File: src/rtl/rr_mux_arbiter.sv
// rtl/rr_mux_arbiter.sv - round-robin arbiter sharing one valid/ready output among 2**N lanes
module rr_mux_arbiter #(
   parameter int N     = 2,
   parameter int DATAW = 4
) (
   input  logic                      clk,
   input  logic                      rst_n,
   input  logic [2**N-1:0]           req,
   input  logic [(2**N)*DATAW-1:0]   data,
   output logic [2**N-1:0]           grant,
   output logic [N-1:0]              sel,
   output logic                      out_valid,
   input  logic                      out_ready,
   output logic [DATAW-1:0]          out_data
);

   localparam int NREQ = 2**N;

   typedef enum logic {IDLE, BUSY} state_t;

   state_t           state_q, state_d;
   logic [N-1:0]     ptr_q;
   logic [N-1:0]     win;
   logic [N-1:0]     cand;
   logic             found;
   logic             load;
   logic             done;

   // Search starts at ptr_q; N-bit addition wraps the index for free.
   always_comb begin
      found = 1'b0;
      win   = '0;
      cand  = '0;
      for (int k = 0; k < NREQ; k++) begin
         cand = ptr_q + N'(k);
         if (!found && req[cand]) begin
            found = 1'b1;
            win   = cand;
         end
      end
   end

   always_comb begin
      state_d   = state_q;
      load      = 1'b0;
      done      = 1'b0;
      out_valid = 1'b0;
      grant     = '0;
      case (state_q)
         IDLE: begin
            if (found) begin
               load    = 1'b1;
               state_d = BUSY;
            end
         end
         BUSY: begin
            out_valid = 1'b1;
            if (out_ready) begin
               done    = 1'b1;
               grant   = NREQ'(1) << sel;
               state_d = IDLE;
            end
         end
         default: state_d = IDLE;
      endcase
   end

   always_ff @(posedge clk or negedge rst_n) begin
      if (!rst_n) begin
         state_q  <= IDLE;
         sel      <= '0;
         out_data <= '0;
         ptr_q    <= '0;
      end else begin
         state_q <= state_d;
         if (load) begin
            sel      <= win;
            out_data <= data[win*DATAW +: DATAW];
         end
         // The lane just served drops to lowest priority.
         if (done)
            ptr_q <= sel + 1'b1;
      end
   end

endmodule
File: config.mk
export PLATFORM = asap7
export DESIGN_NAME = rr_mux_arbiter
export DESIGN_NICKNAME = d
export VERILOG_FILES = /design/src/rtl/rr_mux_arbiter.sv
export SDC_FILE = /design/constraint.sdc
export NUM_CORES = 1
export LEC_CHECK = 0
export ABC_AREA = 1
export BUFFER_PORTS_ARGS = -buffer_cell BUFx2_ASAP7_75t_R
export CORE_ASPECT_RATIO = 1.5
export CORE_UTILIZATION = 40
export CORNER = TC
export CTS_BUF_LIST = BUFx2_ASAP7_75t_R
export DETAILED_ROUTE_END_ITERATION = 7
export SYNTH_ARGS = -nofsm -noshare
export SYNTH_HDL_FRONTEND = slang
export SYNTH_SLANG_ARGS = --single-unit
File: constraint.sdc
# times in ps, capacitances in fF
create_clock -name clk -period 385 [get_ports clk]
set_input_delay 19.25 -clock clk [delete_from_list [all_inputs] [get_ports clk]]
set_output_delay 19.25 -clock clk [all_outputs]
set_load 3 [all_outputs]
# Word level (Yosys, flattened, before mapping)
# Index checks and enable logic that the tools add are counted.
[op_classes]
n_lt_le_gt_ge = 4
n_mux = 25
addsub = 4
shifts = 2
n_bitwise = 1
reduce_logical = 6
[ops]
columns = ["cell", "n"]
rows = [
  ["$shiftx A16 B5 Y4", 1],
  ["$mux W1", 14],
  ["$lt A2 B3 Y1 const B", 4],
  ["$bmux W1 S2", 4],
  ["$mux W2", 4],
  ["$mux W4", 2],
  ["$add A2 B1 Y2 const B", 2],
  ["$add A2 B2 Y2 const B", 2],
  ["$shl A1 B2 Y4 const A", 1],
  ["$logic_and A1 B1 Y1", 3],
  ["$logic_not A1 Y1", 3],
  ["$pmux W1 S2", 1],
  ["$not A1 Y1", 1],
]
[word_totals]
output_inout_bits = 11
ff_bits = 9
elab_cells = 46

# Longest topological paths before layout
# Gate-level depths: netlist (run 1).
[logic_depth]
depth_word = 14
ltp_mapped = 12

# Worst setup path before layout (run 1)
# No wires, ideal clock.
[synth_path]
path_type = "register to register"
start = "register ptr_q[0]"
end = "register out_data[0]"
path_slack_ps = 75.8
arrival_time_ps = 283.8
setup_time_ps = 25.4
period_less_slack_ps = 309.2
path_buffers = 3
path_stages_with_launch = 13
path_cell_list = "DFFASRHQNx1 -> BUFx6f -> BUFx12f -> NOR2x2 -> NOR2x2 -> NOR2x2 -> NOR2x2 -> NAND3x2 -> OAI21x1 -> BUFx6f -> AOI21x1 -> NAND2x2 -> AOI21x1"
[synth_via]
elab_chain_len = 14
elab_cells_between_ends = 28
[synth_rtl]
columns = ["element", "line", "text"]
rows = [
  ["from (decl)", "22", "logic [N-1:0] ptr_q;"],
  ["from (signal assigned)", "82", "ptr_q <= sel + 1'b1;"],
  ["branches (longest 14 deep; another with $add A2 B1 Y2)", "--", ""],
  ["to (signal assigned)", "78", "out_data <= data[win*DATAW +: DATAW];"],
  ["to (decl)", "14", "output logic [DATAW-1:0] out_data"],
]
# Parallel ways; which one is timed is not known. The select of a mux whose other input is x is not followed.
# A chain may end at the register's enable or synchronous reset.

# Worst setup path in the final report (run 1)
[layout_path]
start = "register ptr_q[0]"
end = "register out_data[1]"
# The elaborated chain is that of the path after synthesis.

==> results of run 1 <==
[routing by layer]
layer	routed length, µm	up-vias	global-route usage (%)
M5	16	0	2.11
M7	0	-	0
M2	101	635	10.3
M6	0	0	0
M3	175	52	13.5
M4	16	20	1.91
M1	-	519	-
[worst max-delay path by stage]
stage | slack (ps) | depth (start not counted) | to
finish | 29 | 10 | out_data[1]
CTS | 27 | 10 | out_data[1]
detailed placement | 26 | 10 | out_data[1]
global route | 14 | 10 | out_data[1]
global placement | 30 | 10 | out_data[1]
floorplan | 76 | 12 | out_data[0]
[power by group through the flow]
stage | Sequential (mW) | Clock [mW] | Combinational (mW)
detailed placement | 0.0637 | 0 | 0.333
floorplan | 0.0595 | 0 | 0.306
global route | 0.0639 | 0.0216 | 0.349
CTS | 0.0630 | 0.0207 | 0.334
global placement | 0.0637 | 0 | 0.332
finish | 0.0631 | 0.0207 | 0.331
[metrics by stage]
step                      total power [mW]  worst slack, ps
after floorplan                      0.366             75.8
after global placement               0.395             29.7
after detailed placement             0.397             25.6
after CTS                            0.418             26.6
after global routing                 0.434             14.4
final                                0.415             29.2
[what timing repair did]
item,CTS,global route
hold endpoints to repair,9,0
setup buffers,0,0
hold buffers,2,0
[worst min-delay path, stage by stage]
cell and delay, ps:
BUFx2 13, BUFx2 15, BUFx2 29
[sequential cells by signal (all words and copies together), names as in the netlist]
name	flops
ptr_q	2
sel	2
out_data	4
state_q	1
[cells in the final DEF (no fill, tap or decap), drive strengths merged, types with 2 or more instances in the layout]
cell       netlist  routed
NAND2           20      20
NAND3            8       8
OAI21            5       5
NOR2            25      25
AO21             4       4
BUF              3      42
OR2              4       4
AND2             2       2
AND3             5       5
AOI21           22      22
DFFASRHQN        9       9
INV             28      28
TIEHI            1       9
[cells by family after synthesis]
family                    synth area share [%]
and+or+nand+nor                           44.1
AOI/OAI and AO/OA                         22.0
buffers and inverters                     11.0
DFF                                       20.6
xor gates and xnor gates                  1.94
other                                    0.265
[cell type report]
type / instances / area [µm²]
inverters: 28 / 1.27
fillers: 241 / 18.1
flip-flops and latches: 9 / 3.41
repair buffers: 38 / 2.81
clock buffers: 4 / 0.292
multi-input cells: 99 / 11.3
tie cells: 9 / 0.394
well taps: 56 / 1.63
==> run summary, run 1 <==
The critical path class is register to register. The H-tree depth came out at 1. The largest single stage delay on the critical path is 86 ps. The worst relative slew slack is a little under three quarters.

The tree is rooted in a BUFx2. The slowest stage of the critical path belongs to the cell DFFASRHQNx1. The remaining antenna violation count came out at 0. The kind of cell adding the most delay to the critical path is simple AND/OR/NAND/NOR gates.

Counting flops with an async set or reset pin after synthesis yields a share of 100%. The count of pins on the block boundary is 34. The final core utilization came out at 53.8%. The post-synthesis cell area is 16.5 µm². The highest ir drop seen on vdd came out at around 6.3 mV. The global-route wire length before repair is ~550 µm. The combinational share of power is 79.8%. The number of buffers and inverters on the critical path is 1. Post-CTS repair changed the size of 0 cells. At the pin with the least slew margin, the transition time is a little over 90 ps.

The net count of the finished layout is ~210. Hold is met by 4.49 ps. The post-route minimum period is between 300 and 400 ps. The total count of hold-check failures in the final report came to 0. The core area is 39.2 µm². The run finished with clean final reports. The portion of synthesized cell area occupied by the leading cell type came out at 20.6%.

The tool flagged a number of max-cap violations equal to 0. For this design the ratio of total power to cell area is a little under 20000 mW/mm². The mean post-synth cell area came out at 0.118 µm². The final critical-path share of the clock period came out at 92.4%.

The portion of total power attributed to the clock network came out at 5.0%. The die outline area is 71.6 µm². The via count normalized by instance count came out at 5.05. The reg2reg setup slack is 29 ps.

The repair_antennas step left the layout with diodes totalling 0. The overall overflow remaining after global route is 0. Derived from the worst setup path, the maximum achievable clock frequency is 2.81 GHz. Dividing the detail-routed wire length by the instance count gives 1.28 µm.

The post-place instance area came out at between 20 and 25 µm². The leakage power of the design came out at 13.3 nW. The total instance count after detailed placement came out at roughly 240. The number of core rows came out at 28. For the final database, setup skew stands at just under 3 ps.

In the routed design, unresolved DRC markers number 0. The maximum number of pins on one net before global-route repair came out at 12. Wires add up to 310 µm.

The largest fanout on the critical path is 11. The number of max-slew violations in the final report was 0. The tightest min-delay check is of the input port to asynchronous set/reset pin type. The final setup TNS is 0 ps. The number of search-and-repair iterations in the first detailed-routing pass came out at 4.

Setup repair after global routing left no endpoint under its margin. Global routing used 5.83% of the available tracks across all layers. The Yosys warning count is 1. The most common cell in the synthesized netlist is INVx1.

The CTS tree is done. The congestion estimate from routability-driven global placement came to a little under 0.5. The count of state elements after synthesis came out at 9. The number of input and output port buffers inserted is 33. The power dissipated by switching net loads is 0.239 mW. Synthesis produced 140 cells. The number of DRC violations after detailed-routing iteration 0 came out at 1. The most critical setup path has its startpoint at ptr_q[0]. The height of the die is 9.87 µm.

Buffers inserted during clock tree synthesis total 3. The detailed-placement wirelength estimate came out at ~280 µm. Of the total power, registers draw 15.2%.

The non-filler instance count after layout came out at roughly 240. The latest clock arrival within the worst-skew pair is 39 ps. The internal portion of the total power is 0.176 mW. The end of the worst register-to-register path is out_data[1]. The area growth from synthesis to final layout is 27.4%.

Clock-pin slew was measured on the worst setup and hold paths at around 20 ps. The data arrival time at the worst-slack endpoint came out at around 380 ps. The final setup violation count came out at 0. Net switching is approximately 58% of the power.

The initial core utilization came out at 42.2%. The design area came out at 21.1 µm². The chip width is 7.25 µm.

The signal on the critical path passes through BUFx3, AND2x2, NOR2x1, NAND2x2, NOR2x2, NAND3x2, OAI21x1, AOI21x1, NAND2x2, AOI21x1. In the final layout, the share of cells above drive strength 1 is a little over a third. The most common flop cell mapped by yosys is DFFASRHQNx1. The clock tree buffer depth came out at 2. After synthesis, the most frequently instantiated cells are INVx1 (26), AOI21x1 (22), NOR2x1 (18). The clock net sink count is 9. Sorting the synthesized cells by area gives the leading types as DFFASRHQNx1 (21%), AOI21x1 (16%), NOR2x1 (9.5%). The data required time at the worst endpoint is 408 ps.

The post-synthesis cell type count came out at 23. The share of the yosys chip area belonging to registers came out at about a fifth. STA classifies the critical path endpoint as a register. The via count of the first global-routing pass came out at 1359. The startpoint identified for the worst register-to-register timing path is ptr_q[0]. For the worst flop-to-flop path, the logic depth is 10. The routed layout has 1226 vias. The cell type with the highest aggregate area in the netlist is DFFASRHQNx1. STA classifies the critical path startpoint as a register.
(Power assumes the default switching activity.)
==> inputs of run 2 (changes only) <==
==> constraint.sdc (replaced) <==
# times in ps, capacitances in fF
create_clock -name clk -period 385 [get_ports clk]
set_input_delay 57.75 -clock clk [delete_from_list [all_inputs] [get_ports clk]]
set_output_delay 57.75 -clock clk [all_outputs]
set_load 3 [all_outputs]
==> run 2 against run 1 <==
Net effect:
- clock skew is 0.55 ps lower
- via count increased by 0.24%
- combinational power is essentially flat
- largest power group unchanged
==> run summary, run 2 (same netlist as run 1, synthesis figures left out) <==
The register with the most flip-flops in the layout has 4 of them. The data required time at the worst endpoint is 407 ps. The post-route minimum period came out at 357 ps. The height of the die came out at 9.87 µm. The proportion of power drawn by flip-flops and latches is 15.2%. The core area came out at approximately 40 µm². In this run, post-CTS hold repair placed 0 buffers.

The power density relative to cell area is 19800 mW/mm². The count of pins on the block boundary is 34. Dividing the detail-routed wire length by the instance count gives 1.29 µm. The first global-routing pass estimated 550 µm of wire. TritonCTS created 3 clock buffers.

The maximum number of pins on one net before global-route repair is 12. The overall overflow remaining after global route is 0. The total count of hold-check failures in the final report was 0. The largest registers in the layout are out_data: 4 flops, ptr_q: 2 flops, sel: 2 flops. The via count is ~1200. The number of antenna diodes is 0. The count of cells resized by post-cts repair came out at 0. The number of search-and-repair iterations in the first detailed-routing pass is 2. The final setup TNS came out at 0 ps. The post-route netlist has 35.1% of its cells at a drive strength greater than 1. The post-CTS setup repair buffer count came out at 0. The clock network is responsible for 4.9% of the overall power.

Cell internal power was estimated by the tool at 0.176 mW. For this run, design rule violations remaining after detail routing come to 0. The chip width is 7.25 µm. The data arrival time at the worst-slack endpoint is 378 ps.

CTS built an H-tree with a depth of 1. In this run the worst hold path is classified as input port to asynchronous set/reset pin. The timing-limited maximum frequency came out at ~2.8 GHz. The latest clock arrival within the worst-skew pair is 39 ps. The final setup violation count came out at 0. The initial core utilization came out at 42.2%. The via count of the first global-routing pass came out at 1345. The combinational share of power came out at 79.8%. At the pin with the least slew margin, the transition time is 93.2 ps. After the first detailed-routing iteration, the DRC count stood at 1. TritonCTS built the clock tree. The run finished with clean final reports.

The highest ir drop seen on vdd came out at 6.27 mV. The global placer's final weighted congestion came out at 0.489. Summed over all nets, the switching power comes to 0.238 mW. The net count of the finished layout is 209. The critical path class is register to register. The total wire length after detailed routing came out at between 300 and 400 µm.

In the layout the commonest cells are BUFx2 (37), INVx1 (26), AOI21x1 (22), NOR2x1 (18), NAND2x1 (13). Setup repair after global routing left no endpoint under its margin. The worst path uses 92.6% of the clock period. Along the worst path, the maximum fanout reaches 11.

The endpoint type of the worst setup path is a register. The die covers between 70 and 80 µm². The worst relative slew slack is 70.9%.

Across every metal layer, demand over resource in global routing totals 5.81%. The number of core rows is 28. The leakage power of the design came out at 13.2 nW. Clock tree synthesis selected as its root buffer the cell BUFx2. The remaining antenna violation count came out at 0. Across the run, the number of max-cap violations was 0. The fraction of power spent switching nets is approximately 58%. The leading cell type in the layout, fill and taps excluded is BUFx2. Counting flops per register, the top entry is out_data. The clock tree buffer depth came out at 2. The CTS clock-pin slew for the worst setup and hold paths is 19 ps. CTS saw 9 sinks. The worst setup path is launched from a register. The area growth from synthesis to layout is 26.5%. The post-route clock skew came out at approximately 2.4 ps. The via count normalized by instance count came out at 5.10. The number of max-slew violations in the final report came out at 0. The number of input and output port buffers inserted came out at 33. Hold timing on the final database bottoms out at a slack of 12.9 ps.

Detailed placement finished with a half-perimeter wire length of 279 µm.
run 2: critical path, cell delays in order (launching register included):
cell and delay, ps:
DFFASRHQNx1 86, BUFx3 39, AND2x2 25, NOR2x1 15, NAND2x2 20, NOR2x2 19
NAND3x2 30, OAI21x1 49, AOI21x1 31, NAND2x2 12, AOI21x1 11
run 2: metal layers:
metal | vias up | routed length [µm] | share of wire [%] | GRT usage [%]
M2 | 637 | 102 | 33 | 10.4
M1 | 515 | - | - | -
M5 | 0 | 16 | 5.2 | 2.11
M7 | - | 0 | 0 | 0
M4 | 20 | 17 | 5.5 | 1.91
M3 | 57 | 173 | 56 | 13.4
M6 | 0 | 0 | 0 | 0
run 2: path summary, 6_finish.rpt:
| check | cells after the start | startpoint | end | slack, ps |
|---|---|---|---|---|
| hold / removal | 1 | rst_n | out_data[1] | 13 |
| max in group asynchronous | 1 | rst_n | out_data[3] | 356 |
| setup reg to reg | 10 | ptr_q[0] | out_data[1] | 28 |
| min in group clk | 3 | out_ready | state_q | 46 |
| setup / recovery | 10 | ptr_q[0] | out_data[1] | 28 |
| hold reg to reg | 3 | out_data[1] | out_data[1] | 70 |
run 2: final cells by class:
cell class,instances,area (µm²)
fill,240,18.3
multi-input combinational,99,11.3
sequential,9,3.41
timing repair buffer,36,2.67
tap,56,1.63
inverter,28,1.27
tie,9,0.394
clock buffer,4,0.292
run 2: metrics by stage:
| step | total power [mW] | setup WS (ps) | util [%] | cell area (µm²) | instances |
|---|---|---|---|---|---|
| 6_report | 0.415 | 28.5 | 53.4 | 20.9 | 241 |
| 2_1_floorplan | 0.366 | 75.8 | - | 16.9 | 148 |
| 3_3_place_gp | 0.395 | 29.7 | 52.6 | 20.6 | 237 |
| 5_1_grt | 0.434 | 14.4 | 53.4 | 20.9 | 241 |
| 4_1_cts | 0.417 | 26.6 | 53.4 | 20.9 | 241 |
| 3_5_place_dp | 0.397 | 25.6 | 52.6 | 20.6 | 237 |
run 2: power by group through the flow:
stage	sequential [mW]	clock, mW	combinational [mW]
floorplan	0.0595	0	0.306
global placement	0.0637	0	0.332
detailed placement	0.0637	0	0.333
CTS	0.0630	0.0207	0.334
global route	0.0639	0.0216	0.348
finish	0.0631	0.0205	0.331
==> inputs of run 3 (changes only) <==
--- a/config.mk
+++ b/config.mk
@@ -7,7 +7,7 @@
 export LEC_CHECK = 0
 export ABC_AREA = 1
 export BUFFER_PORTS_ARGS = -buffer_cell BUFx2_ASAP7_75t_R
-export CORE_ASPECT_RATIO = 1.5
+export CORE_ASPECT_RATIO = 0.5
 export CORE_UTILIZATION = 40
 export CORNER = TC
 export CTS_BUF_LIST = BUFx2_ASAP7_75t_R
==> run 3 against run 2 <==
Net effect:
- non-clock buffer count is the same
- cell count shrank 10%
- combinational power is essentially flat
- critical path type unchanged
- largest power group unchanged
==> run summary, run 3 (same netlist as run 1, synthesis figures left out) <==
The worst hold slack is 14.2 ps. Along the worst path, the maximum fanout reaches 11. Across all register-to-register paths, the minimum setup slack is 19 ps. The first global-routing pass estimated 508 µm of wire.

The H-tree depth is 1. The non-filler instance count after layout came out at 217. The fraction of power spent switching nets came out at between 50% and 60%. The clock net sink count is 9. For the final routed database, the setup TNS stands at 0 ps.

The via count normalized by instance count is 5.54. The final layout contains approximately 210 nets. In this run, CTS created clock tree buffers numbering 3.

The total instance count after detailed placement is 213. Row generation in the floorplan step produced 16 rows. The proportion of power drawn by flip-flops and latches is between 10% and 20%.

0 antenna diodes ended up in the layout. The die outline area came out at 72.6 µm². Gates resized during post-CTS repair numbered 0. The data arrival time at the worst-slack endpoint came out at 388 ps.

The total wire length after detailed routing came out at between 200 and 300 µm. The final critical-path share of the clock period is about 95%. The power dissipated by switching net loads is 0.237 mW. The latest clock arrival within the worst-skew pair is 39 ps.

The via count is 1203. The number of input and output port buffers inserted came out at 33. The overall routing resource usage came out at 5.33%.

Headroom to the max-slew limit came out at 70.8%. The count of fill cells added during filler insertion came out at 240. The detail route stage leaves a number of antenna-violating nets equal to 0. The startpoint identified for the worst register-to-register timing path is ptr_q[0]. The post-route total power is ~0.41 mW. The number of max-slew violations in the final report came out at 0. Entering global routing, the biggest net connects 12 pins. The flow ran to the end, and the final reports show no timing, DRC or antenna violations. The via count of the first global-routing pass came to 1205.

For this run the aggregate overflow at the end of global routing stands at 0. The hold buffer count at cts is 0. The critical path is of the register to register type. The data required time at the worst endpoint came out at 406 ps. The wire length on M2 is 130 µm.

The worst setup margin came out at 18.9 ps. The clock passes through at most 2 buffers. The endpoint type of the worst setup path is a register.

Leaving out fill and tap cells, the most frequent cell in the layout is BUFx2. The number of flip-flops in the largest register came out at 4. In this run, the clock network consumes about 4.9% of the power. Leaving out fill and tap cells, the most frequent cells in the layout are BUFx2 (37), INVx1 (26), AOI21x1 (22), NOR2x1 (18), NAND2x1 (13). The sum of M3 wire segment lengths after detailed routing is 132 µm. The startpoint type of the worst setup path is a register. The final core utilization is 51.9%. The most flop-heavy register is out_data. The total length of routed M4 wires came out at 16 µm. The region available for standard cell placement spans 39.0 µm². In the routed design, unresolved DRC markers number 0. The count of pins on the block boundary is 34. The path class of the tightest hold or removal check is input port to asynchronous set/reset pin. The timing-limited maximum frequency is 2.73 GHz. Setup violations remaining at the end of the flow were counted as 0.

CTS placed an instance of BUFx2 at the clock tree root. The detailed-placement wirelength estimate came out at 265 µm. In this run the cell area measured after placement is 19.9 µm². The combinational share of power came out at 80.0%. The clock period could shrink to around 370 ps.

The number of DRC violations after detailed-routing iteration 0 is 15. For this configuration, the core starts out at a cell density of 42.4%. The global placer's final weighted congestion came out at around 0.52. The leakage power of the design came out at 13.2 nW. The share of layout cells above drive strength 1 is 35.1%. In this run the post-CTS setup repair buffer count came out at 0. The first detailed-routing pass ran for 3 iterations. Summing all non-filler instances in the final layout gives an area of between 20 and 25 µm². In this run the worst setup path begins at ptr_q[0].

The post-route clock skew came out at 2.22 ps. The total count of hold-check failures in the final report is 0. In this run the top signal layer used is M5. The CTS clock-pin slew for the worst setup and hold paths is 18 ps. In the final layout, the registers with the most flip-flops are out_data: 4 flops, ptr_q: 2 flops, sel: 2 flops. The internal power component came out at 0.176 mW. The post-place setup slack is ~19 ps.

The detailed-route wire length per cell came out at between 1 and 1.5 µm. VDD sags by at most 3.96 mV. TritonCTS built the clock tree. Relative to the synthesized area, the layout overhead comes to 22.3%.

The transition time of the tightest slew-check pin came out at 93.5 ps. Setup repair after global routing left no endpoint under its margin. The number of violations of the max-capacitance limit came out at 0.

The power density relative to cell area came out at 20400 mW/mm². The chip width came out at between 10 and 15 µm. The height of the die came out at 6.55 µm.
## run 3: cell counts in the layout (fill, tap and decap cells not counted)
Identical to the previous run, type by type.
## run 3: power groups by stage
stage	Combinational, mW	Sequential (mW)	Clock (mW)
after floorplan	0.306	0.0595	0
after global placement	0.331	0.0631	0
after detailed placement	0.333	0.0632	0
after CTS	0.333	0.0625	0.0204
after global routing	0.349	0.0633	0.0216
final	0.330	0.0623	0.0202
## run 3: final cells by class
cell class                 count  area [µm²]  share of cell area [%]
tie                            9       0.394                    1.95
sequential                     9        3.41                    16.9
clock buffer                   4       0.292                    1.44
inverter                      28        1.27                    6.27
timing repair buffer          36        2.67                    13.2
tap                           32       0.933                    4.61
multi-input combinational     99        11.3                    55.7
## run 3: routing by layer
layer | up-vias | global-route usage (%)
M3 | 44 | 10.1
M5 | 0 | 1.83
M7 | - | 0
M6 | 0 | 0
M2 | 623 | 12.2
M4 | 21 | 1.90
M1 | 515 | -
## run 3: worst max-delay path, stage by stage, from the launching register on
cell and delay (ps):
DFFASRHQNx1 81, BUFx3 43, NAND2x1 20, AOI21x1 28
NOR2x1 28, NAND2x1 18, NOR2x1 18, OAI21x1 48
OR2x2 39, NAND2x2 9, AOI21x1 11
## run 3: final timing paths
check / endpoint / cells past startpoint
max reg2reg: out_data[1] / 10
min: sel[0] / 1
max in group asynchronous: out_data[2] / 1
min reg2reg: out_data[0] / 3
min in group clk: state_q / 3
max: out_data[1] / 10
